This run uses the ASAP7 PDK with modified .lib files. The gates' delay, capacitance and power values were changed, so the results differ from those of the original ASAP7. The other PDK files (.lef, .gds, wire RC) are unchanged.

<file path="config.mk">
export PLATFORM = asap7
export DESIGN_NAME = alu4_sequencer
export DESIGN_NICKNAME = d
export VERILOG_FILES = /design/src/rtl/alu4_sequencer.sv
export SDC_FILE = /design/constraint.sdc
export NUM_CORES = 1
export LEC_CHECK = 0
export BC_NLDM_LIB_FILES = /design/modified/asap7sc7p5t_AO_RVT_FF_nldm_211120.lib /design/modified/asap7sc7p5t_INVBUF_RVT_FF_nldm_220122.lib /design/modified/asap7sc7p5t_OA_RVT_FF_nldm_211120.lib /design/modified/asap7sc7p5t_SIMPLE_RVT_FF_nldm_211120.lib /design/modified/asap7sc7p5t_SEQ_RVT_FF_nldm_220123.lib
export BUFFER_PORTS_ARGS = -buffer_cell BUFx4_ASAP7_75t_R
export CAP_MARGIN = 20
export CORE_UTILIZATION = 40
export CORNER = BC
export DETAILED_ROUTE_END_ITERATION = 6
export GPL_TIMING_DRIVEN = 0
export PLACE_DENSITY = 0.74
export SLEW_MARGIN = 20
export SYNTH_ARGS = -nofsm -noshare
export SYNTH_HDL_FRONTEND = slang
export SYNTH_SLANG_ARGS = --single-unit
</file>
<file path="constraint.sdc">
# times in ps, capacitances in fF
create_clock -name clk -period 233 [get_ports clk]
set_input_delay 46.6 -clock clk [delete_from_list [all_inputs] [get_ports clk]]
set_output_delay 46.6 -clock clk [all_outputs]
set_load 1 [all_outputs]
</file>
<file path="src/rtl/alu4_sequencer.sv">
// -----------------------------------------------------------------------------
// alu4_sequencer
//
// Command-side controller for an external 4-bit ALU core. It keeps a 4x4-bit
// register file and a 4-bit flag register {ovf, zero, rc, c}, and accepts
// register-addressed ALU commands over a valid/ready handshake. For each
// command the sequencer:
//   1. presents the operands, opcode and carries on the alu_* outputs,
//   2. holds them stable for ALU_LAT cycles,
//   3. samples the ALU result and flags,
//   4. writes them back and returns a response.
// Chain mode takes the carries from the flag register, which lets software
// build multi-nibble adds and rotates.
//
// Parameters
//   ALU_LAT   cycles the ALU inputs are held before sampling (1..15)
//   FLAG_RST  reset value of the flag register {ovf, zero, rc, c}
//
// Ports
//   clk, rst                   rising-edge clock, async active-high reset
//   cmd_valid/cmd_ready        command handshake
//   cmd_op/srca/srcb/dst       opcode and register indices
//   cmd_chain/cin/rcin         carry source select and explicit carries
//   ld_valid/ld_dst/ld_data    immediate register load (any state)
//   alu_op/a/b/cin/rcin        registered drive to the ALU core
//   alu_out/cout/rcout/ovf/zero  ALU core results
//   rsp_valid/rsp_ready        response handshake
//   rsp_data/rsp_flags         captured result and {ovf, zero, rc, c}
//   rd_sel/rd_data             combinational debug read of the register file
// -----------------------------------------------------------------------------
module alu4_sequencer #(
    parameter int unsigned ALU_LAT  = 1,
    parameter logic [3:0]  FLAG_RST = 4'b0000
) (
    input  logic       clk,
    input  logic       rst,
    input  logic       cmd_valid,
    output logic       cmd_ready,
    input  logic [3:0] cmd_op,
    input  logic [1:0] cmd_srca,
    input  logic [1:0] cmd_srcb,
    input  logic [1:0] cmd_dst,
    input  logic       cmd_chain,
    input  logic       cmd_cin,
    input  logic       cmd_rcin,
    input  logic       ld_valid,
    input  logic [1:0] ld_dst,
    input  logic [3:0] ld_data,
    output logic [3:0] alu_op,
    output logic [3:0] alu_a,
    output logic [3:0] alu_b,
    output logic       alu_cin,
    output logic       alu_rcin,
    input  logic [3:0] alu_out,
    input  logic       alu_cout,
    input  logic       alu_rcout,
    input  logic       alu_ovf,
    input  logic       alu_zero,
    output logic       rsp_valid,
    input  logic       rsp_ready,
    output logic [3:0] rsp_data,
    output logic [3:0] rsp_flags,
    input  logic [1:0] rd_sel,
    output logic [3:0] rd_data
);

    typedef enum logic [1:0] {
        ST_IDLE = 2'd0,
        ST_EXEC = 2'd1,
        ST_RESP = 2'd2
    } state_t;

    // Counter preload: the capture edge is ALU_LAT edges after the accept edge.
    localparam logic [3:0] CNT_LOAD = 4'(ALU_LAT - 1);

    state_t     state_q,     state_d;
    logic [3:0] cnt_q,       cnt_d;
    logic [1:0] dst_q,       dst_d;
    logic [3:0] flags_q,     flags_d;
    logic [3:0] rf_q [0:3];
    logic [3:0] rf_d [0:3];
    logic [3:0] alu_op_q,    alu_op_d;
    logic [3:0] alu_a_q,     alu_a_d;
    logic [3:0] alu_b_q,     alu_b_d;
    logic       alu_cin_q,   alu_cin_d;
    logic       alu_rcin_q,  alu_rcin_d;
    logic       cmd_ready_q, cmd_ready_d;
    logic       rsp_valid_q, rsp_valid_d;
    logic [3:0] rsp_data_q,  rsp_data_d;
    logic [3:0] rsp_flags_q, rsp_flags_d;

    logic       accept_s;
    logic       capture_s;
    logic [3:0] alu_flags_s;

    // cmd_ready_q is low out of reset so nothing is accepted at the release edge.
    assign accept_s    = (state_q == ST_IDLE) && cmd_ready_q && cmd_valid;
    assign capture_s   = (state_q == ST_EXEC) && (cnt_q == 4'd0);
    assign alu_flags_s = {alu_ovf, alu_zero, alu_rcout, alu_cout};

    // Next-state, ALU drive, capture and register-file write logic.
    always_comb begin
        state_d     = state_q;
        cnt_d       = cnt_q;
        dst_d       = dst_q;
        flags_d     = flags_q;
        alu_op_d    = alu_op_q;
        alu_a_d     = alu_a_q;
        alu_b_d     = alu_b_q;
        alu_cin_d   = alu_cin_q;
        alu_rcin_d  = alu_rcin_q;
        rsp_data_d  = rsp_data_q;
        rsp_flags_d = rsp_flags_q;

        case (state_q)
            ST_IDLE: begin
                if (accept_s) begin
                    // Operands come from the array before this edge's writes.
                    alu_op_d   = cmd_op;
                    alu_a_d    = rf_q[cmd_srca];
                    alu_b_d    = rf_q[cmd_srcb];
                    alu_cin_d  = cmd_chain ? flags_q[0] : cmd_cin;
                    alu_rcin_d = cmd_chain ? flags_q[1] : cmd_rcin;
                    dst_d      = cmd_dst;
                    cnt_d      = CNT_LOAD;
                    state_d    = ST_EXEC;
                end else begin
                    state_d = ST_IDLE;
                end
            end
            ST_EXEC: begin
                if (capture_s) begin
                    rsp_data_d  = alu_out;
                    rsp_flags_d = alu_flags_s;
                    flags_d     = alu_flags_s;
                    state_d     = ST_RESP;
                end else begin
                    cnt_d   = cnt_q - 4'd1;
                    state_d = ST_EXEC;
                end
            end
            ST_RESP: begin
                if (rsp_ready) begin
                    state_d = ST_IDLE;
                end else begin
                    state_d = ST_RESP;
                end
            end
            default: begin
                state_d = ST_IDLE;
            end
        endcase

        // ALU writeback has priority over an immediate load to the same entry.
        for (int i = 0; i < 4; i++) begin
            if (capture_s && (dst_q == 2'(i))) begin
                rf_d[i] = alu_out;
            end else if (ld_valid && (ld_dst == 2'(i))) begin
                rf_d[i] = ld_data;
            end else begin
                rf_d[i] = rf_q[i];
            end
        end

        cmd_ready_d = (state_d == ST_IDLE);
        rsp_valid_d = (state_d == ST_RESP);
    end

    // State, register file and registered outputs.
    always_ff @(posedge clk or posedge rst) begin
        if (rst) begin
            state_q     <= ST_IDLE;
            cnt_q       <= 4'd0;
            dst_q       <= 2'd0;
            flags_q     <= FLAG_RST;
            for (int i = 0; i < 4; i++) begin
                rf_q[i] <= 4'd0;
            end
            alu_op_q    <= 4'd0;
            alu_a_q     <= 4'd0;
            alu_b_q     <= 4'd0;
            alu_cin_q   <= 1'b0;
            alu_rcin_q  <= 1'b0;
            cmd_ready_q <= 1'b0;
            rsp_valid_q <= 1'b0;
            rsp_data_q  <= 4'd0;
            rsp_flags_q <= 4'd0;
        end else begin
            state_q     <= state_d;
            cnt_q       <= cnt_d;
            dst_q       <= dst_d;
            flags_q     <= flags_d;
            for (int i = 0; i < 4; i++) begin
                rf_q[i] <= rf_d[i];
            end
            alu_op_q    <= alu_op_d;
            alu_a_q     <= alu_a_d;
            alu_b_q     <= alu_b_d;
            alu_cin_q   <= alu_cin_d;
            alu_rcin_q  <= alu_rcin_d;
            cmd_ready_q <= cmd_ready_d;
            rsp_valid_q <= rsp_valid_d;
            rsp_data_q  <= rsp_data_d;
            rsp_flags_q <= rsp_flags_d;
        end
    end

    assign cmd_ready = cmd_ready_q;
    assign alu_op    = alu_op_q;
    assign alu_a     = alu_a_q;
    assign alu_b     = alu_b_q;
    assign alu_cin   = alu_cin_q;
    assign alu_rcin  = alu_rcin_q;
    assign rsp_valid = rsp_valid_q;
    assign rsp_data  = rsp_data_q;
    assign rsp_flags = rsp_flags_q;
    assign rd_data   = rf_q[rd_sel];

endmodule

</file>
<file path="asap7_excerpts/config.mk">
# Excerpt of asap7/config.mk
# A value set with ?= is a default, which the design's own settings replace.
export DONT_USE_CELLS          = *x1p*_ASAP7* *xp*_ASAP7*
export DONT_USE_CELLS          += SDF* ICG*
export MIN_ROUTING_LAYER       ?= M2
export MIN_CLK_ROUTING_LAYER   ?= M4
export MAX_ROUTING_LAYER       ?= M7
</file>
<file path="asap7_excerpts/tech.lef">
# Excerpt of asap7/lef/asap7_tech_1x_201209.lef
LAYER M2
  TYPE ROUTING ;
  DIRECTION HORIZONTAL ;
  WIDTH 0.018 ;
  PITCH 0.045 0.036 ;
END M2
LAYER M3
  TYPE ROUTING ;
  DIRECTION VERTICAL ;
  PITCH 0.036 ;
  WIDTH 0.018 ;
END M3
LAYER M4
  TYPE ROUTING ;
  DIRECTION HORIZONTAL ;
  PITCH 0.048 ;
  WIDTH 0.024 ;
END M4
LAYER M5
  TYPE ROUTING ;
  DIRECTION VERTICAL ;
  PITCH 0.048 ;
  WIDTH 0.024 ;
END M5
LAYER M6
  TYPE ROUTING ;
  DIRECTION HORIZONTAL ;
  PITCH 0.064 ;
  WIDTH 0.032 ;
END M6
LAYER M7
  TYPE ROUTING ;
  DIRECTION VERTICAL ;
  PITCH 0.064 ;
  WIDTH 0.032 ;
  TYPE ROUTING ;
  DIRECTION VERTICAL ;
END M7
# Excerpt of asap7/lef/asap7sc7p5t_28_R_1x_220121a.lef
SITE asap7sc7p5t
  CLASS CORE ;
  SIZE 0.054 BY 0.270 ;
END asap7sc7p5t
</file>
<file path="asap7_excerpts/setRC.tcl">
# Excerpt of asap7/setRC.tcl
# kohm/um and fF/um, for estimates until the routed wires are extracted.
set_layer_rc -layer M2 -resistance 4.62311E-02 -capacitance 1.84542E-01
set_layer_rc -layer M3 -resistance 3.63251E-02 -capacitance 1.53955E-01
set_layer_rc -layer M4 -resistance 2.03083E-02 -capacitance 1.89434E-01
set_layer_rc -layer M5 -resistance 1.93005E-02 -capacitance 1.71593E-01
set_layer_rc -layer M6 -resistance 1.18619E-02 -capacitance 1.76146E-01
set_layer_rc -layer M7 -resistance 1.25311E-02 -capacitance 1.47030E-01
set_wire_rc -signal -resistance 3.23151E-02 -capacitance 1.73323E-01
set_wire_rc -clock -resistance 5.13971E-02 -capacitance 1.44549E-01
</file>
<file path="asap7_excerpts/modified/cells.lib">
/* modified .lib: these are not the original PDK's values */
/* Excerpt of the modified library that the flow read. It holds, for a selection of cell families,
   the type with the most instances after synthesis of the first run. Some cells of the worst setup
   path after layout of the first run are included. Some of that path's arcs have their delay table,
   with only the index points near the path's slews and loads. The other tables are samples, cut to
   their first index points. All files have the units and conditions of the first. Everything else
   is left out. */
/* /design/modified/asap7sc7p5t_AO_RVT_FF_nldm_211120.lib (modified) */
library (asap7sc7p5t_AO_RVT_FF_nldm_211120) {
  delay_model : table_lookup;
  capacitive_load_unit (1,ff);
  leakage_power_unit : "1pW";
  time_unit : "1ps";
  voltage_unit : "1V";
  nom_voltage : 0.77;
  lu_table_template (delay_template_7x7_x1) {
    variable_1 : input_net_transition;
    variable_2 : total_output_net_capacitance;
  }
  cell (AO21x1_ASAP7_75t_R) {
    area : 0.08748;
    leakage_power () {
      value : 88.5763;
    }
    pin (Y) {
      direction : output;
      function : "(A1 * A2) + (B)";
      timing () {
        related_pin : "A1";
        timing_sense : positive_unate;
        timing_type : combinational;
        cell_rise (delay_template_7x7_x1) {
          index_1 ("5, 10, 20");
          index_2 ("0.72, 1.44, 2.88");
          values ( \
            "10.4597, 12.3893, 15.8454", \
            "11.2044, 13.1372, 16.5888", \
            "12.4375, 14.4056, 17.8939" \
          );
        }
      }
    }
    pin (A1) {
      direction : input;
      capacitance : 0.551807;
    }
    pin (A2) {
      direction : input;
      capacitance : 0.564414;
    }
    pin (B) {
      direction : input;
      capacitance : 0.564672;
    }
  }
}
/* /design/modified/asap7sc7p5t_INVBUF_RVT_FF_nldm_220122.lib (modified) */
library (asap7sc7p5t_INVBUF_RVT_FF_nldm_211120) {
  lu_table_template (delay_template_7x7_x1) {
    variable_1 : input_net_transition;
    variable_2 : total_output_net_capacitance;
  }
  cell (BUFx2_ASAP7_75t_R) {
    area : 0.0729;
    leakage_power () {
      value : 112.202;
    }
    pin (Y) {
      direction : output;
      function : "A";
      timing () {
        related_pin : "A";
        timing_sense : positive_unate;
        timing_type : combinational;
        cell_rise (delay_template_7x7_x1) {
          index_1 ("5, 10, 20");
          index_2 ("1.44, 2.88, 5.76");
          values ( \
            "10.908, 12.8739, 16.3599", \
            "12.2188, 14.1796, 17.6677", \
            "14.5415, 16.4902, 19.9694" \
          );
        }
      }
    }
    pin (A) {
      direction : input;
      capacitance : 0.55396;
    }
  }
  cell (INVx1_ASAP7_75t_R) {
    area : 0.04374;
    leakage_power () {
      value : 22.179;
    }
    pin (Y) {
      direction : output;
      function : "!A";
      timing () {
        related_pin : "A";
        timing_sense : negative_unate;
        timing_type : combinational;
        cell_rise (delay_template_7x7_x1) {
          index_1 ("5, 10");
          index_2 ("0.72, 1.44, 2.88");
          values ( \
            "6.79544, 9.37931, 14.439", \
            "8.72925, 11.5796, 16.6164" \
          );
        }
      }
    }
    pin (A) {
      direction : input;
      capacitance : 0.683716;
    }
  }
}
/* /design/modified/asap7sc7p5t_OA_RVT_FF_nldm_211120.lib (modified) */
library (asap7sc7p5t_OA_RVT_FF_nldm_211120) {
  lu_table_template (delay_template_7x7_x1) {
    variable_1 : input_net_transition;
    variable_2 : total_output_net_capacitance;
  }
  power_lut_template (power_template_7x7_x1) {
    variable_1 : input_transition_time;
    variable_2 : total_output_net_capacitance;
  }
  cell (OA21x2_ASAP7_75t_R) {
    area : 0.10206;
    leakage_power () {
      value : 94.7144;
    }
    pin (Y) {
      direction : output;
      function : "(A1 * B) + (A2 * B)";
      timing () {
        related_pin : "A1";
        timing_sense : positive_unate;
        timing_type : combinational;
        cell_rise (delay_template_7x7_x1) {
          index_1 ("10, 20, 40");
          index_2 ("1.44, 2.88");
          values ( \
            "14.6664, 16.8371", \
            "17.0694, 19.2177", \
            "20.5913, 22.7934" \
          );
        }
      }
      internal_power () {
        related_pin : "B";
        when : "(!A1 * A2)";
        rise_power (power_template_7x7_x1) {
          index_1 ("5, 10, 20");
          index_2 ("1.44, 2.88, 5.76");
          values ( \
            "0.249843, 0.261405, 0.274289", \
            "0.243054, 0.253849, 0.267418", \
            "0.237581, 0.245306, 0.250064" \
          );
        }
      }
    }
    pin (A1) {
      direction : input;
      capacitance : 0.575072;
    }
    pin (A2) {
      direction : input;
      capacitance : 0.603096;
    }
    pin (B) {
      direction : input;
      capacitance : 0.591779;
    }
  }
}
/* /design/modified/asap7sc7p5t_SIMPLE_RVT_FF_nldm_211120.lib (modified) */
library (asap7sc7p5t_SIMPLE_RVT_FF_nldm_250407) {
  lu_table_template (delay_template_7x7) {
    variable_1 : input_net_transition;
    variable_2 : total_output_net_capacitance;
  }
  power_lut_template (power_template_7x7) {
    variable_1 : input_transition_time;
    variable_2 : total_output_net_capacitance;
  }
  cell (AND2x4_ASAP7_75t_R) {
    area : 0.1458;
    pin (Y) {
      direction : output;
      function : "(A * B)";
      timing () {
        related_pin : "B";
        timing_sense : positive_unate;
        timing_type : combinational;
        cell_rise (delay_template_7x7) {
          index_1 ("20, 40");
          index_2 ("2.88, 5.76");
          values ( \
            "24.4141, 27.7983", \
            "28.9381, 32.3695" \
          );
        }
      }
    }
    pin (A) {
      direction : input;
      capacitance : 0.812369;
    }
    pin (B) {
      direction : input;
      capacitance : 0.782856;
    }
  }
  cell (AND4x1_ASAP7_75t_R) {
    area : 0.10206;
    cell_leakage_power : 38.9434;
    leakage_power () {
      value : 38.9434;
    }
    pin (Y) {
      direction : output;
      function : "(A * B * C * D)";
    }
    pin (A) {
      direction : input;
      capacitance : 0.473465;
    }
    pin (B) {
      direction : input;
      capacitance : 0.441978;
    }
    pin (C) {
      direction : input;
      capacitance : 0.44072;
    }
    pin (D) {
      direction : input;
      capacitance : 0.45364;
    }
  }
  cell (AND4x2_ASAP7_75t_R) {
    area : 0.11664;
    pin (Y) {
      direction : output;
      function : "(A * B * C * D)";
      timing () {
        related_pin : "A";
        timing_sense : positive_unate;
        timing_type : combinational;
        cell_rise (delay_template_7x7) {
          index_1 ("20, 40, 80");
          index_2 ("2.88, 5.76");
          values ( \
            "41.7439, 48.921", \
            "48.3482, 55.5813", \
            "57.5281, 64.7613" \
          );
        }
      }
      timing () {
        related_pin : "D";
        timing_sense : positive_unate;
        timing_type : combinational;
        cell_rise (delay_template_7x7) {
          index_1 ("10, 20, 40");
          index_2 ("2.88, 5.76");
          values ( \
            "40.7542, 47.9434", \
            "42.1632, 49.3498", \
            "44.4354, 51.6907" \
          );
        }
      }
    }
    pin (A) {
      direction : input;
      capacitance : 0.472931;
    }
    pin (B) {
      direction : input;
      capacitance : 0.441822;
    }
    pin (C) {
      direction : input;
      capacitance : 0.440184;
    }
    pin (D) {
      direction : input;
      capacitance : 0.452951;
    }
  }
  cell (NAND2x1_ASAP7_75t_R) {
    area : 0.08748;
    cell_leakage_power : 90.5483;
    leakage_power () {
      value : 90.5483;
    }
    pin (Y) {
      direction : output;
      function : "(!A) + (!B)";
      timing () {
        related_pin : "A";
        timing_sense : negative_unate;
        timing_type : combinational;
        cell_rise (delay_template_7x7) {
          index_1 ("5, 10");
          index_2 ("0.72, 1.44");
          values ( \
            "7.59984, 9.56206", \
            "9.2061, 11.18" \
          );
        }
      }
      internal_power () {
        related_pin : "B";
        rise_power (power_template_7x7) {
          index_1 ("5, 10, 20");
          index_2 ("0.72, 1.44, 2.88");
          values ( \
            "0.287481, 0.31431, 0.338857", \
            "0.2622, 0.285476, 0.31255", \
            "0.253262, 0.267187, 0.285868" \
          );
        }
      }
    }
    pin (A) {
      direction : input;
      capacitance : 1.00345;
    }
    pin (B) {
      direction : input;
      capacitance : 1.00491;
    }
  }
  cell (NOR2x1_ASAP7_75t_R) {
    area : 0.08748;
    cell_leakage_power : 32.5698;
    leakage_power () {
      value : 32.5698;
    }
    pin (Y) {
      direction : output;
      function : "(!A * !B)";
      timing () {
        related_pin : "A";
        timing_sense : negative_unate;
        timing_type : combinational;
        cell_rise (delay_template_7x7) {
          index_1 ("5, 10");
          index_2 ("0.72, 1.44");
          values ( \
            "6.24663, 7.9858", \
            "7.36866, 9.16334" \
          );
        }
      }
    }
    pin (A) {
      direction : input;
      capacitance : 0.926024;
    }
    pin (B) {
      direction : input;
      capacitance : 0.938561;
    }
  }
  cell (OR3x1_ASAP7_75t_R) {
    area : 0.08748;
    cell_leakage_power : 82.9996;
    leakage_power () {
      value : 82.9996;
    }
    pin (Y) {
      direction : output;
      function : "(A) + (B) + (C)";
      timing () {
        related_pin : "A";
        timing_sense : positive_unate;
        timing_type : combinational;
        cell_rise (delay_template_7x7) {
          index_1 ("5, 10, 20");
          index_2 ("0.72, 1.44");
          values ( \
            "14.0796, 17.0132", \
            "16.063, 19.0003", \
            "18.7722, 21.7518" \
          );
        }
      }
    }
    pin (A) {
      direction : input;
      capacitance : 0.581789;
    }
    pin (B) {
      direction : input;
      capacitance : 0.545736;
    }
    pin (C) {
      direction : input;
      capacitance : 0.575179;
    }
  }
  cell (TIEHIx1_ASAP7_75t_R) {
    area : 0.04374;
    cell_leakage_power : 0.908088;
    leakage_power () {
      value : 0.908088;
    }
    pin (H) {
      direction : output;
      function : "1";
    }
  }
}
/* /design/modified/asap7sc7p5t_SEQ_RVT_FF_nldm_220123.lib (modified) */
library (asap7sc7p5t_SEQ_RVT_FF_nldm_220123) {
  lu_table_template (delay_template_7x7) {
    variable_1 : input_net_transition;
    variable_2 : total_output_net_capacitance;
  }
  power_lut_template (passive_power_template_7x1) {
    variable_1 : input_transition_time;
  }
  cell (DFFASRHQNx1_ASAP7_75t_R) {
    area : 0.37908;
    leakage_power () {
      value : 116.309;
    }
    pin (QN) {
      direction : output;
      function : "IQN";
      timing () {
        related_pin : "CLK";
        timing_sense : non_unate;
        timing_type : rising_edge;
        cell_rise (delay_template_7x7) {
          index_1 ("20, 40");
          index_2 ("2.88, 5.76, 11.52");
          values ( \
            "49.5303, 59.0157, 75.1796", \
            "53.38, 62.8647, 79.0221" \
          );
        }
      }
    }
    pin (CLK) {
      direction : input;
      capacitance : 0.39749;
      internal_power () {
        when : "(!D * !RESETN * !SETN * !QN)";
        rise_power (passive_power_template_7x1) {
          index_1 ("5, 10, 20");
          values ( \
            "0.47499, 0.468117, 0.46146" \
          );
        }
      }
    }
    pin (D) {
      direction : input;
      capacitance : 0.492509;
    }
    pin (RESETN) {
      direction : input;
      capacitance : 0.634298;
    }
    pin (SETN) {
      direction : input;
      capacitance : 0.919923;
    }
    ff (IQN,IQNN) {
      clear : "!SETN";
      clocked_on : "CLK";
      next_state : "!D";
      preset : "!RESETN";
    }
  }
}
</file>
# results with the modified .lib
# [Word-level counts from Yosys, hierarchy flattened]
# Cells that the tools add are included.
[word_totals] regBits=48 inputBits=34 output_inout_bits=28 word_cells=84
[classes] n_addsub=1 n_lt_le_gt_ge=3 eq_ne=11 muxes=26 n_bitwise=3 reduce_logical=24
[op_table] op="$mux 4" n=16
[op_table] op="$bmux 4 s2" n=3
[op_table] op="$eq 2x2->1 const B" n=6
[op_table] op="$logic_and 1x1->1" n=11
[op_table] op="$reduce_bool 2->1" n=5
[op_table] op="$ge 3x3->1 const B" n=3
[op_table] op="$not 2->3" n=3
[op_table] op="$logic_not 2->1" n=4
[op_table] op="$pmux 4 s2" n=1
[op_table] op="$eq 2x1->1 const B" n=3
[op_table] op="$pmux 2 s3" n=1
[op_table] op="$logic_not 4->1" n=1
[op_table] op="$mux 2" n=2
[op_table] op="$ne 2x2->1 const B" n=2
[op_table] op="$reduce_and 2->1" n=2
[op_table] op="$sub 4x1->4 const B" n=1
[op_table] op="$mux 1" n=3
[op_table] op="$reduce_and 3->1" n=1

# [Logic depth before layout (Yosys ltp)]
# Gate-level depths: netlist of the first run.
[depth] ltp_word=6 ltp_mapped=6 mapped_depth_nobuf=4

# [Worst setup path before layout of the first run]
# Ideal clock, no wire load.
[synth_path] kind="flip-flop to flip-flop" from="reg cnt_q[0]" to="reg rf_q[5] in the netlist's numbering" setup_time_ps=14.2 arrival_time_ps=174.6 t_required_ps=218.8 setup_slack_ps=44.2 stages_incl_launch_ff=5 n_path_buf=0 period_less_slack_ps=188.8 cell_sequence="DFFASRHQNx1 > AND4x2 > AND4x2 > AND2x4 > OA21x2"
[synth_via] elab_chain_cells=4 elab_cells_between_ends=5 cone_classes="1 x mux; 4 x reduce/logical"
[synth_rtl] element="from (decl)" line_no="77" source="logic [3:0] cnt_q, cnt_d;"
[synth_rtl] element="from (signal assigned)" line_no="190" source="cnt_q <= cnt_d;"
[synth_rtl] element="$logic_not 4->1 (*)" line_no="98" source="assign capture_s = (state_q == ST_EXEC) && (cnt_q == 4'd0);"
[synth_rtl] element="$logic_and 1x1->1 (*)" line_no="98"
[synth_rtl] element="$logic_and 1x1->1 (*)" line_no="156" source="if (capture_s && (dst_q == 2'(i))) begin"
[synth_rtl] element="$mux 4 / $reduce_bool 2->1 (equally long branches)"
[synth_rtl] element="to (signal, indexed assignment)" line_no="194" source="rf_q[i] <= rf_d[i];"
[synth_rtl] element="to (decl)" line_no="80" source="logic [3:0] rf_q [0:3];"
# Mark *: on every way between the ends. The rest lies on a longest branch, timed or not.
# A chain may end at the register's enable or synchronous reset.

# [Worst setup path in the final report of the first run]
[layout_path] from="reg cnt_q[0]" to="reg rf_q[7] in the netlist's numbering"
# The elaborated chain is that of the path after synthesis.

# [The excerpt's cells in the synthesized netlist of the first run]
[synth_cells_by_type] cell_type="INVx1" n=48 area_um2=2.100
[synth_cells_by_type] cell_type="DFFASRHQNx1" n=47 area_um2=17.817
[synth_cells_by_type] cell_type="OA21x2" n=41 area_um2=4.184
[synth_cells_by_type] cell_type="NAND2x1" n=40 area_um2=3.499
[synth_cells_by_type] cell_type="AO21x1" n=24 area_um2=2.100
[synth_cells_by_type] cell_type="OR3x1" n=18 area_um2=1.575
[synth_cells_by_type] cell_type="BUFx2" n=14 area_um2=1.021
[synth_cells_by_type] cell_type="AND4x1" n=9 area_um2=0.919
[synth_cells_by_type] cell_type="NOR2x1" n=7 area_um2=0.612
[synth_cells_by_type] cell_type="AND4x2" n=2 area_um2=0.233
[synth_cells_by_type] cell_type="AND2x4" n=1 area_um2=0.146
[synth_cells_by_type] cell_type="TIEHIx1" n=1 area_um2=0.044
[synth_cells_by_type] cell_type="other types (11)" n=59 area_um2=6.444
[synth_cells_by_type] cell_type="all cells" n=311 area_um2=40.693

# [Slew, load and delay along the final worst setup path of the first run]
# With extracted wires. A load is pins plus wire; the timer also models wire resistance, so a delay can differ from the table's value at that load.
[layout_launch] kind="flip-flop to flip-flop" launch_clk_at_ps=33.9
[layout_arcs] cell_type="DFFASRHQNx1" arc="CLK->QN" edge_in_out="rise->rise" wire_delay_in_ps=0.0 input_slew_ps=25.1 load_cap_fF=3.82 cell_delay_ps=53.4
[layout_arcs] cell_type="AND4x2" arc="A->Y" edge_in_out="rise->rise" wire_delay_in_ps=0.4 input_slew_ps=33.2 load_cap_fF=4.67 cell_delay_ps=50.4
[layout_arcs] cell_type="AND4x2" arc="D->Y" edge_in_out="rise->rise" wire_delay_in_ps=0.3 input_slew_ps=30.9 load_cap_fF=4.29 cell_delay_ps=46.7
[layout_arcs] cell_type="AND2x4" arc="B->Y" edge_in_out="rise->rise" wire_delay_in_ps=0.2 input_slew_ps=29.3 load_cap_fF=2.90 cell_delay_ps=26.4
[layout_arcs] cell_type="OA21x2" arc="A1->Y" edge_in_out="rise->rise" wire_delay_in_ps=0.1 input_slew_ps=11.9 load_cap_fF=0.97 cell_delay_ps=14.4
[layout_capture] arrival_time_ps=226.4 t_required_ps=254.5 setup_slack_ps=28.1

# results with the modified .lib
==> results of run 1 <==
[stage by stage]
| stage | util [%] | cells | hold slack [ps] |
|---|---|---|---|
| 6_report | 51.2 | 497 | 24.6 |
| 4_1_cts | 51.2 | 497 | 24.4 |
| 2_1_floorplan | - | 357 | 37.4 |
| 5_1_grt | 51.2 | 497 | 22.6 |
| 3_5_place_dp | 50.6 | 489 | 39.3 |
| 3_3_place_gp | 50.6 | 489 | 39.0 |
[sequential cells by signal, indices dropped and copies added, names as in the netlist, 2 cells and up]
register / cells
rf_q: 16
dst_q: 2
alu_b: 4
cnt_q: 4
rsp_flags: 4
alu_a: 4
rsp_data: 4
alu_op: 4
[report_power, final]
group          internal [mW]  switching [mW]
sequential             0.752           0.118
clock                 0.0536          0.0923
combinational          0.662           0.355
[Yosys cell counts]
library cell  instances  share of area (%)
AND4x2                2               0.57
BUFx2                14                2.5
OA211x2              20                5.7
OAI21x1               5                1.4
INVx1                48                5.2
OR2x2                11                2.4
AND4x1                9                2.3
NAND3x1               2               0.79
AO221x1               4                1.4
INVx2                 1               0.14
OR3x1                18                3.9
AND5x1                3               0.86
NOR2x1                7                1.5
AO21x1               24                5.2
AND3x1                4               0.86
NAND2x1              40                8.6
BUFx3                 2               0.43
AND2x4                1               0.36
TIEHIx1               1               0.11
OA21x2               41                 10
AOI21x1               1               0.29
OR4x1                 6                1.5
DFFASRHQNx1          47                 44
[metal layers]
metal  GRT usage [%]  part of all wire (%)  wire length (um)
M6                 0                     0                 0
M7                 0                     0                 0
M3              14.9                    49               423
M2              17.2                    37               319
M4              1.97                    10                89
M5              2.01                   3.7                32
[logic make-up after synthesis]
| family | after synthesis |
|---|---|
| AND/OR/NAND/NOR | 103 |
| AO/OA/AOI/OAI | 95 |
| buffers and inverters | 65 |
| flip-flops | 47 |
| other | 1 |
[final timing paths]
check / end / slack (ps)
max reg2reg: rf_q[7] / 28
min in group asynchronous: alu_op[2] / 51
min: rsp_flags[0] / 25
max in group asynchronous: rf_q[8] / 153
max: rf_q[7] / 28
min reg2reg: cnt_q[1] / 41
[cell type report]
cell class / instances / area share, %
buffer: 16 / 2.33
clock buffer: 5 / 0.709
clock inverter: 3 / 0.454
inverter: 49 / 4.23
multi-input combinational: 198 / 37.9
sequential: 47 / 34.7
tap: 74 / 4.20
tie: 47 / 4.00
timing repair buffer: 58 / 11.5
==> impl_metrics.toml, run 1 <==
[run_status]
status = "finished clean"

[synthesis]
synth_compound_area_share_pct = 24.3
synthDistinctLibCells = 23
synth_comb_area_leader = "compound AO/OA/AOI/OAI gates"
synthCells = 311
netlist_area_um2 = 40.7
yosys.area_share.simple_pct = 23.5
yosysSeqAreaShare_pct = 43.8
synth_area_per_cell_um2 = 0.131
synth_xor_area_share_pct = 0
synth_fa_ha_area_share_pct = 0
synth-warning-count = 1
synth-seq-cells = 47

[die]
rows = 37
core_um2 = 100
die_h_um = 12.1
fp.dieW_um = 12.1
io_pins = 62
start_util_pct = 40.6
fp.dieArea_um2 = 146

[place]
hpwl_um = 667
postPlaceCellArea_um2 = 50.8
finalWeightedCongestion = 0.519
port_buffers = 58
place_ws_ps = 34.0

[timing]
setup_viol = 0
period_share_pct = 87.9
hold_violations = 0
grt_setup_unrepaired = "false"
relSlewSlack_pct = 50.1
max_clock_freq_ghz = 4.88
layout_setup_ws_ps = 28.1
worstMarginPinSlew_ps = 160
finClkSkew_ps = 3.19
period_minus_slack_ps = 205
maxSlewViolCount = 0
setup_tns_ps = 0

[clock_tree]
cts_resized = 0
clk_pin_slew_ps = 26
cts_setup_buffers = 0
h-tree-depth = 2
cts_tree = "done"
cts_buffers = 5
cts_hold_buffers = 0
clk_path_buf_depth = 2
cts.sinks = 47
insertion_delay_ps = 34
cts-root-buf = "BUFx2"

[worst_setup_path]
rr_startpoint = "cnt_q[0]"
crit_family = "simple AND/OR/NAND/NOR gates"
required_ps = 255
crit_top_cell = "AND4x2"
crit_chain = "AND4x2, AND4x2, AND2x4, OA21x2"
path_depth = 4
end_kind = "flop"
cpPeakStageDelay_ps = 53
path_class = "flop to flop"
cp.arrival_ps = 226
reg2regPathDepth = 4
path_max_fanout = 6
path_buf_inv = 0
critPathSlowestCell = "DFFASRHQNx1"
cp-startpoint = "cnt_q[0]"
crit_path_start_kind = "flop"

[power]
irDropWorstVdd_uv = 10400
power_density_mw_per_mm2 = 39600
leakage_nw = 25.0
finalPower_mw = 2.03

[drt]
avgViaCountPerCell = 6.36
routedWlPerCell_um = 1.74
drc = 0
ant_nets = 0
dr.pass1.iters = 4
drt_iter0_markers = 104
wl_um = 864
vias = 3162

[finish]
syn_to_final_growth_pct = 26.3
num-nets-final = 456
fillers = 567
register_area_um2 = 17.8
layout-drive-gt1-share_pct = 37.6
final_area_um2 = 51.4
final_common_cell = "BUFx4"
insertedDiodeCount = 0
multi_input_area_um2 = 19.5
mostFrequentLayoutCells = "BUFx4, INVx1, DFFASRHQNx1, TIEHIx1, OA21x2"

[global_route]
grt_pass1_vias = 2942
grt_max_degree = 48
grtUsageTotal_pct = 7.38
overflow = 0
grt_pass1_wl_um = 1400

[worst_hold_path]
hold_depth = 2
worstHoldStart = "alu_cout"
hold_path.class = "input pin to flop"

[job]
max-cap-violations = 0
(Power assumes the default switching activity.)
==> run 2: changes to the inputs <==
--- a/config.mk
+++ b/config.mk
@@ -7,12 +7,13 @@
 export LEC_CHECK = 0
 export BC_NLDM_LIB_FILES = /design/modified/asap7sc7p5t_AO_RVT_FF_nldm_211120.lib /design/modified/asap7sc7p5t_INVBUF_RVT_FF_nldm_220122.lib /design/modified/asap7sc7p5t_OA_RVT_FF_nldm_211120.lib /design/modified/asap7sc7p5t_SIMPLE_RVT_FF_nldm_211120.lib /design/modified/asap7sc7p5t_SEQ_RVT_FF_nldm_220123.lib
 export BUFFER_PORTS_ARGS = -buffer_cell BUFx4_ASAP7_75t_R
-export CAP_MARGIN = 20
+export CAP_MARGIN = 15
 export CORE_UTILIZATION = 40
 export CORNER = BC
 export DETAILED_ROUTE_END_ITERATION = 6
 export GPL_TIMING_DRIVEN = 0
 export PLACE_DENSITY = 0.74
+export RECOVER_POWER = 100
 export SLEW_MARGIN = 20
 export SYNTH_ARGS = -nofsm -noshare
 export SYNTH_HDL_FRONTEND = slang
# results with the modified .lib
==> impl_metrics.toml, run 2 (synthesis gave the netlist of run 1 again) <==
[finish]
top_register = "rf_q"
layout-drive-gt1-share_pct = 36.6
mostFrequentLayoutCells = "BUFx4, INVx1, DFFASRHQNx1, TIEHIx1, OA21x2"
num-nets-final = 456
final_common_cell = "BUFx4"
syn_to_final_growth_pct = 26.1
largest_reg_flops = 16
final_area_um2 = 51.3
insertedDiodeCount = 0

[die]
fp.dieW_um = 12.1
rows = 37
start_util_pct = 40.6
die_h_um = 12.1
core_um2 = 100
io_pins = 62
fp.dieArea_um2 = 146

[timing]
period_minus_slack_ps = 214
setup_viol = 0
period_share_pct = 91.7
maxSlewViolCount = 0
relSlewSlack_pct = 4.40
max_clock_freq_ghz = 4.68
fin_hold_ws_ps = 24.9
setup_tns_ps = 0
hold_violations = 0
grt_setup_unrepaired = "false"
finClkSkew_ps = 3.08
worstMarginPinSlew_ps = 306

[place]
hpwl_um = 667
finalWeightedCongestion = 0.519
postPlaceCellArea_um2 = 50.8
port_buffers = 58

[drt]
dr.pass1.iters = 4
avgViaCountPerCell = 6.35
routedWlPerCell_um = 1.75
wl_um = 868
drc = 0
highest_layer = "M5"
drt_iter0_markers = 89
vias = 3158
m2Wirelength_um = 329
route.m3.wl_um = 419
ant_nets = 0
routed-wl-m4_um = 87

[clock_tree]
clk_pin_slew_ps = 25
cts_buffers = 5
cts-root-buf = "BUFx2"
cts_tree = "done"
insertion_delay_ps = 34
cts_setup_buffers = 0
cts.sinks = 47
cts_hold_buffers = 0
clk_path_buf_depth = 2
cts_resized = 0
h-tree-depth = 2

[worst_setup_path]
path_max_fanout = 6
end_kind = "flop"
path_class = "flop to flop"
crit_family = "simple AND/OR/NAND/NOR gates"
critPathSlowestCell = "DFFASRHQNx1"
path_buf_inv = 0
rrSetupSlack_ps = 19
required_ps = 254
crit_top_cell = "AND4x1"
r2r_end = "rf_q[7]"
reg2regPathDepth = 4
cpPeakStageDelay_ps = 53
crit_chain = "AND4x1, AND4x1, AND2x4, OA21x2"
cp.arrival_ps = 235
rr_startpoint = "cnt_q[0]"
crit_path_start_kind = "flop"

[job]
max-cap-violations = 0

[global_route]
grt_max_degree = 48
grt_pass1_wl_um = 1400
overflow = 0
grtUsageTotal_pct = 7.38
grt_pass1_vias = 2942

[worst_hold_path]
hold_path.class = "input pin to flop"
hold-path-endpoint = "rsp_flags[0]"
hold_depth = 2
worstHoldStart = "alu_cout"

[power]
irDropWorstVdd_uv = 10400
leakage_nw = 24.9
power_density_mw_per_mm2 = 39500

[run_status]
status = "finished clean"
run 2: changes by cell type in the layout (fill, tap and decap cells not counted):
| cell | previous run | this run |
|---|---|---|
| AND4x1 | 9 | 11 |
| BUFx3 | 2 | 0 |
| BUFx2 | 19 | 21 |
| INVx1 | 47 | 49 |
| INVx2 | 2 | 0 |
| AND4x2 | 2 | 0 |
run 2: power breakdown:
group / internal [mW] / leakage [nW] / switching [mW]
sequential: 0.754 / 3.44 / 0.117
clock: 0.0536 / 0.391 / 0.0912
combinational: 0.656 / 21.1 / 0.357
total: 1.46 / 24.9 / 0.565
run 2: stage by stage:
stage	power, mW	utilization, %	instances	setup slack [ps]
final	2.03	51.1	497	19.3
after global routing	2.10	51.1	497	15.2
after CTS	2.04	51.2	497	29.0
after detailed placement	1.90	50.6	489	34.0
after global placement	1.90	50.6	489	36.2
after floorplan	1.57	-	357	44.2
run 2: worst max-delay path by stage:
stage / start / to / cells past startpoint
floorplan: cnt_q[0] / rf_q[5] / 4
global placement: cnt_q[0] / rf_q[5] / 4
detailed placement: cnt_q[0] / rf_q[7] / 4
CTS: cnt_q[0] / rf_q[7] / 4
global route: state_q[0] / dst_q[1] / 6
finish: cnt_q[0] / rf_q[7] / 4
run 2: layout make-up:
cell class                      instances  area [um^2]
Multi-Input combinational cell        198         19.4
Sequential cell                        47         17.8
Timing Repair Buffer                   58         5.92
Inverter                               49         2.14
Tie cell                               47         2.06
Tap cell                               74         2.16
Fill cell                             571         49.0
Clock inverter                          3        0.233
Buffer                                 16         1.17
Clock buffer                            5        0.365
run 2: layer usage:
| layer | global-route usage [%] | vias to the layer above |
|---|---|---|
| M7 | 0 | - |
| M1 | - | 1231 |
| M5 | 2.01 | 0 |
| M2 | 17.2 | 1683 |
| M3 | 14.9 | 204 |
| M6 | 0 | 0 |
| M4 | 1.97 | 40 |
run 2: worst reg2reg max path: stages, from the launching register on:
cell and delay (ps):
DFFASRHQNx1 53, AND4x1 53, AND4x1 51, AND2x4 30
OA21x2 15
==> run 3: changes to the inputs <==
--- a/config.mk
+++ b/config.mk
@@ -5,6 +5,7 @@
 export SDC_FILE = /design/constraint.sdc
 export NUM_CORES = 1
 export LEC_CHECK = 0
+export ABC_AREA = 1
 export BC_NLDM_LIB_FILES = /design/modified/asap7sc7p5t_AO_RVT_FF_nldm_211120.lib /design/modified/asap7sc7p5t_INVBUF_RVT_FF_nldm_220122.lib /design/modified/asap7sc7p5t_OA_RVT_FF_nldm_211120.lib /design/modified/asap7sc7p5t_SIMPLE_RVT_FF_nldm_211120.lib /design/modified/asap7sc7p5t_SEQ_RVT_FF_nldm_220123.lib
 export BUFFER_PORTS_ARGS = -buffer_cell BUFx4_ASAP7_75t_R
 export CAP_MARGIN = 15
@@ -12,7 +13,7 @@
 export CORNER = BC
 export DETAILED_ROUTE_END_ITERATION = 6
 export GPL_TIMING_DRIVEN = 0
-export PLACE_DENSITY = 0.74
+export PLACE_DENSITY = 0.73
 export RECOVER_POWER = 100
 export SLEW_MARGIN = 20
 export SYNTH_ARGS = -nofsm -noshare
# results with the modified .lib
==> impl_metrics.toml, run 3 <==
[run_status]
status = "finished clean"

[place]
hpwl_um = 734
postPlaceCellArea_um2 = 58.4
port_buffers = 57
dp_cells = 551
finalWeightedCongestion = 0.551
place_ws_ps = 42.5

[clock_tree]
cts_tree = "done"
insertion_delay_ps = 36
clk_path_buf_depth = 2
cts_resized = 0
cts_buffers = 5
cts-root-buf = "BUFx4"
clk_pin_slew_ps = 16
cts_setup_buffers = 0
cts_hold_buffers = 0
cts.sinks = 47
h-tree-depth = 2

[finish]
syn_to_final_growth_pct = 21.7
insertedDiodeCount = 0
register_area_um2 = 17.8
fillers = 636
largest_reg_flops = 16
num-nets-final = 512
final_common_cell = "BUFx4"
fin_cells = 559
final_area_um2 = 58.7
layout-drive-gt1-share_pct = 27.6
top_register = "rf_q"
multi_input_area_um2 = 26.0
mostFrequentLayoutCells = "BUFx4, INVx1, NAND2x1, DFFASRHQNx1, TIEHIx1"

[synthesis]
synth-warning-count = 1
synth_most_common_cell = "INVx1"
synthTopCellsByArea = "DFFASRHQNx1, NAND2x1, AO21x1, NOR2x1, AOI21x1"
synth-async-reset-ratio_pct = 100
synth_common_cells = "INVx1, DFFASRHQNx1, NAND2x1"
synth-seq-cells = 47
synthDistinctLibCells = 23
yosysSeqAreaShare_pct = 36.9
synth_top_area_cell = "DFFASRHQNx1"
netlist_area_um2 = 48.2
yosysTopAreaCellShare_pct = 36.9
synth_area_per_cell_um2 = 0.131
synthFlopType = "DFFASRHQNx1"
synthCells = 368

[drt]
routedWlPerCell_um = 1.60
avgViaCountPerCell = 5.84
wl_um = 894
ant_nets = 0
dr.pass1.iters = 3
drt_iter0_markers = 56
vias = 3266
drc = 0

[power]
power_density_mw_per_mm2 = 36600
comb_power_share_pct = 49.9
irDropWorstVdd_uv = 14100
power.internal_mw = 1.45
finalPower_mw = 2.15
power_switching_mw = 0.702
netSwitchingFraction_pct = 32.6
leakage_nw = 27.7
seqPwrFrac_pct = 39.3
clock_power_share_pct = 10.8

[global_route]
grt_pass1_wl_um = 1490
grtUsageTotal_pct = 6.78
grt_pass1_vias = 3235
overflow = 0
grt_max_degree = 48

[worst_setup_path]
crit_chain = "INVx5, NOR2x1, NAND2x1, BUFx2, NOR3x1, NOR2x2, NAND2x2"
path_depth = 7
path_class = "flop to flop"
reg2regPathDepth = 7
path_max_fanout = 10
crit_path_start_kind = "flop"
path_buf_inv = 2
rrSetupSlack_ps = 32
required_ps = 265
cpPeakStageDelay_ps = 54
cp.arrival_ps = 233
critPathSlowestCell = "DFFASRHQNx1"
crit_family = "simple AND/OR/NAND/NOR gates"
end_kind = "flop"

[die]
start_util_pct = 40.9
io_pins = 62
core_um2 = 118
fp.dieArea_um2 = 168
die_h_um = 13.0
fp.dieW_um = 13.0
rows = 40

[timing]
worstMarginPinSlew_ps = 307
maxSlewViolCount = 0
grt_setup_unrepaired = "false"
period_share_pct = 86.4
finClkSkew_ps = 3.17
setup_viol = 0
hold_violations = 0
relSlewSlack_pct = 4.15
period_minus_slack_ps = 201
layout_setup_ws_ps = 31.7
max_clock_freq_ghz = 4.97
setup_tns_ps = 0

[worst_hold_path]
hold_depth = 2
hold_path.class = "input pin to flop"

[job]
max-cap-violations = 0
[run 3: layer usage]
layer	vias to the layer above	wire length, um	share of wire, %	track usage [%]
M3	157	430	48	13.0
M7	-	0	0	0
M5	0	28	3.1	2.17
M6	0	0	0	0
M1	1334	-	-	-
M2	1741	366	41	16.4
M4	34	69	7.7	1.75
[run 3: cell families after synthesis]
family / Yosys count / synth area share (%)
other: 1 / 0.0907
flip-flops: 47 / 36.9
AND/OR/NAND/NOR: 141 / 32.2
buffers and inverters: 74 / 8.62
AO/OA/AOI/OAI: 105 / 22.2
[run 3: layout make-up]
type / instances / share of cell area (%)
Multi-Input combinational cell: 246 / 44.2
Sequential cell: 47 / 30.4
Timing Repair Buffer: 57 / 9.91
Inverter: 63 / 4.94
Tap cell: 80 / 3.97
Tie cell: 47 / 3.50
Clock buffer: 6 / 1.42
Buffer: 11 / 1.42
Clock inverter: 2 / 0.248
[run 3: power groups by stage]
| stage | logic [mW] | clock network [mW] | registers (mW) |
|---|---|---|---|
| after floorplan | 0.821 | 0 | 0.836 |
| after global placement | 1.11 | 0 | 0.856 |
| after detailed placement | 1.13 | 0 | 0.857 |
| after CTS | 1.13 | 0.235 | 0.846 |
| after global routing | 1.13 | 0.244 | 0.856 |
| final | 1.07 | 0.233 | 0.844 |
[run 3: path summary, 6_finish.rpt]
kind / from / endpoint
max: rsp_valid / rf_q[2]
min: rsp_ready / rsp_valid
max reg2reg: rsp_valid / rf_q[2]
min reg2reg: cnt_q[1] / cnt_q[1]
max in group asynchronous: rst / rf_q[0]
min in group asynchronous: rst / alu_rcin
[run 3: metrics by stage]
step                hold WS, ps  utilization, %
finish                     18.2            49.8
global route               17.3            49.8
CTS                        17.7            50.4
detailed placement         38.7            49.6
global placement           38.3            49.6
floorplan                  37.1               -
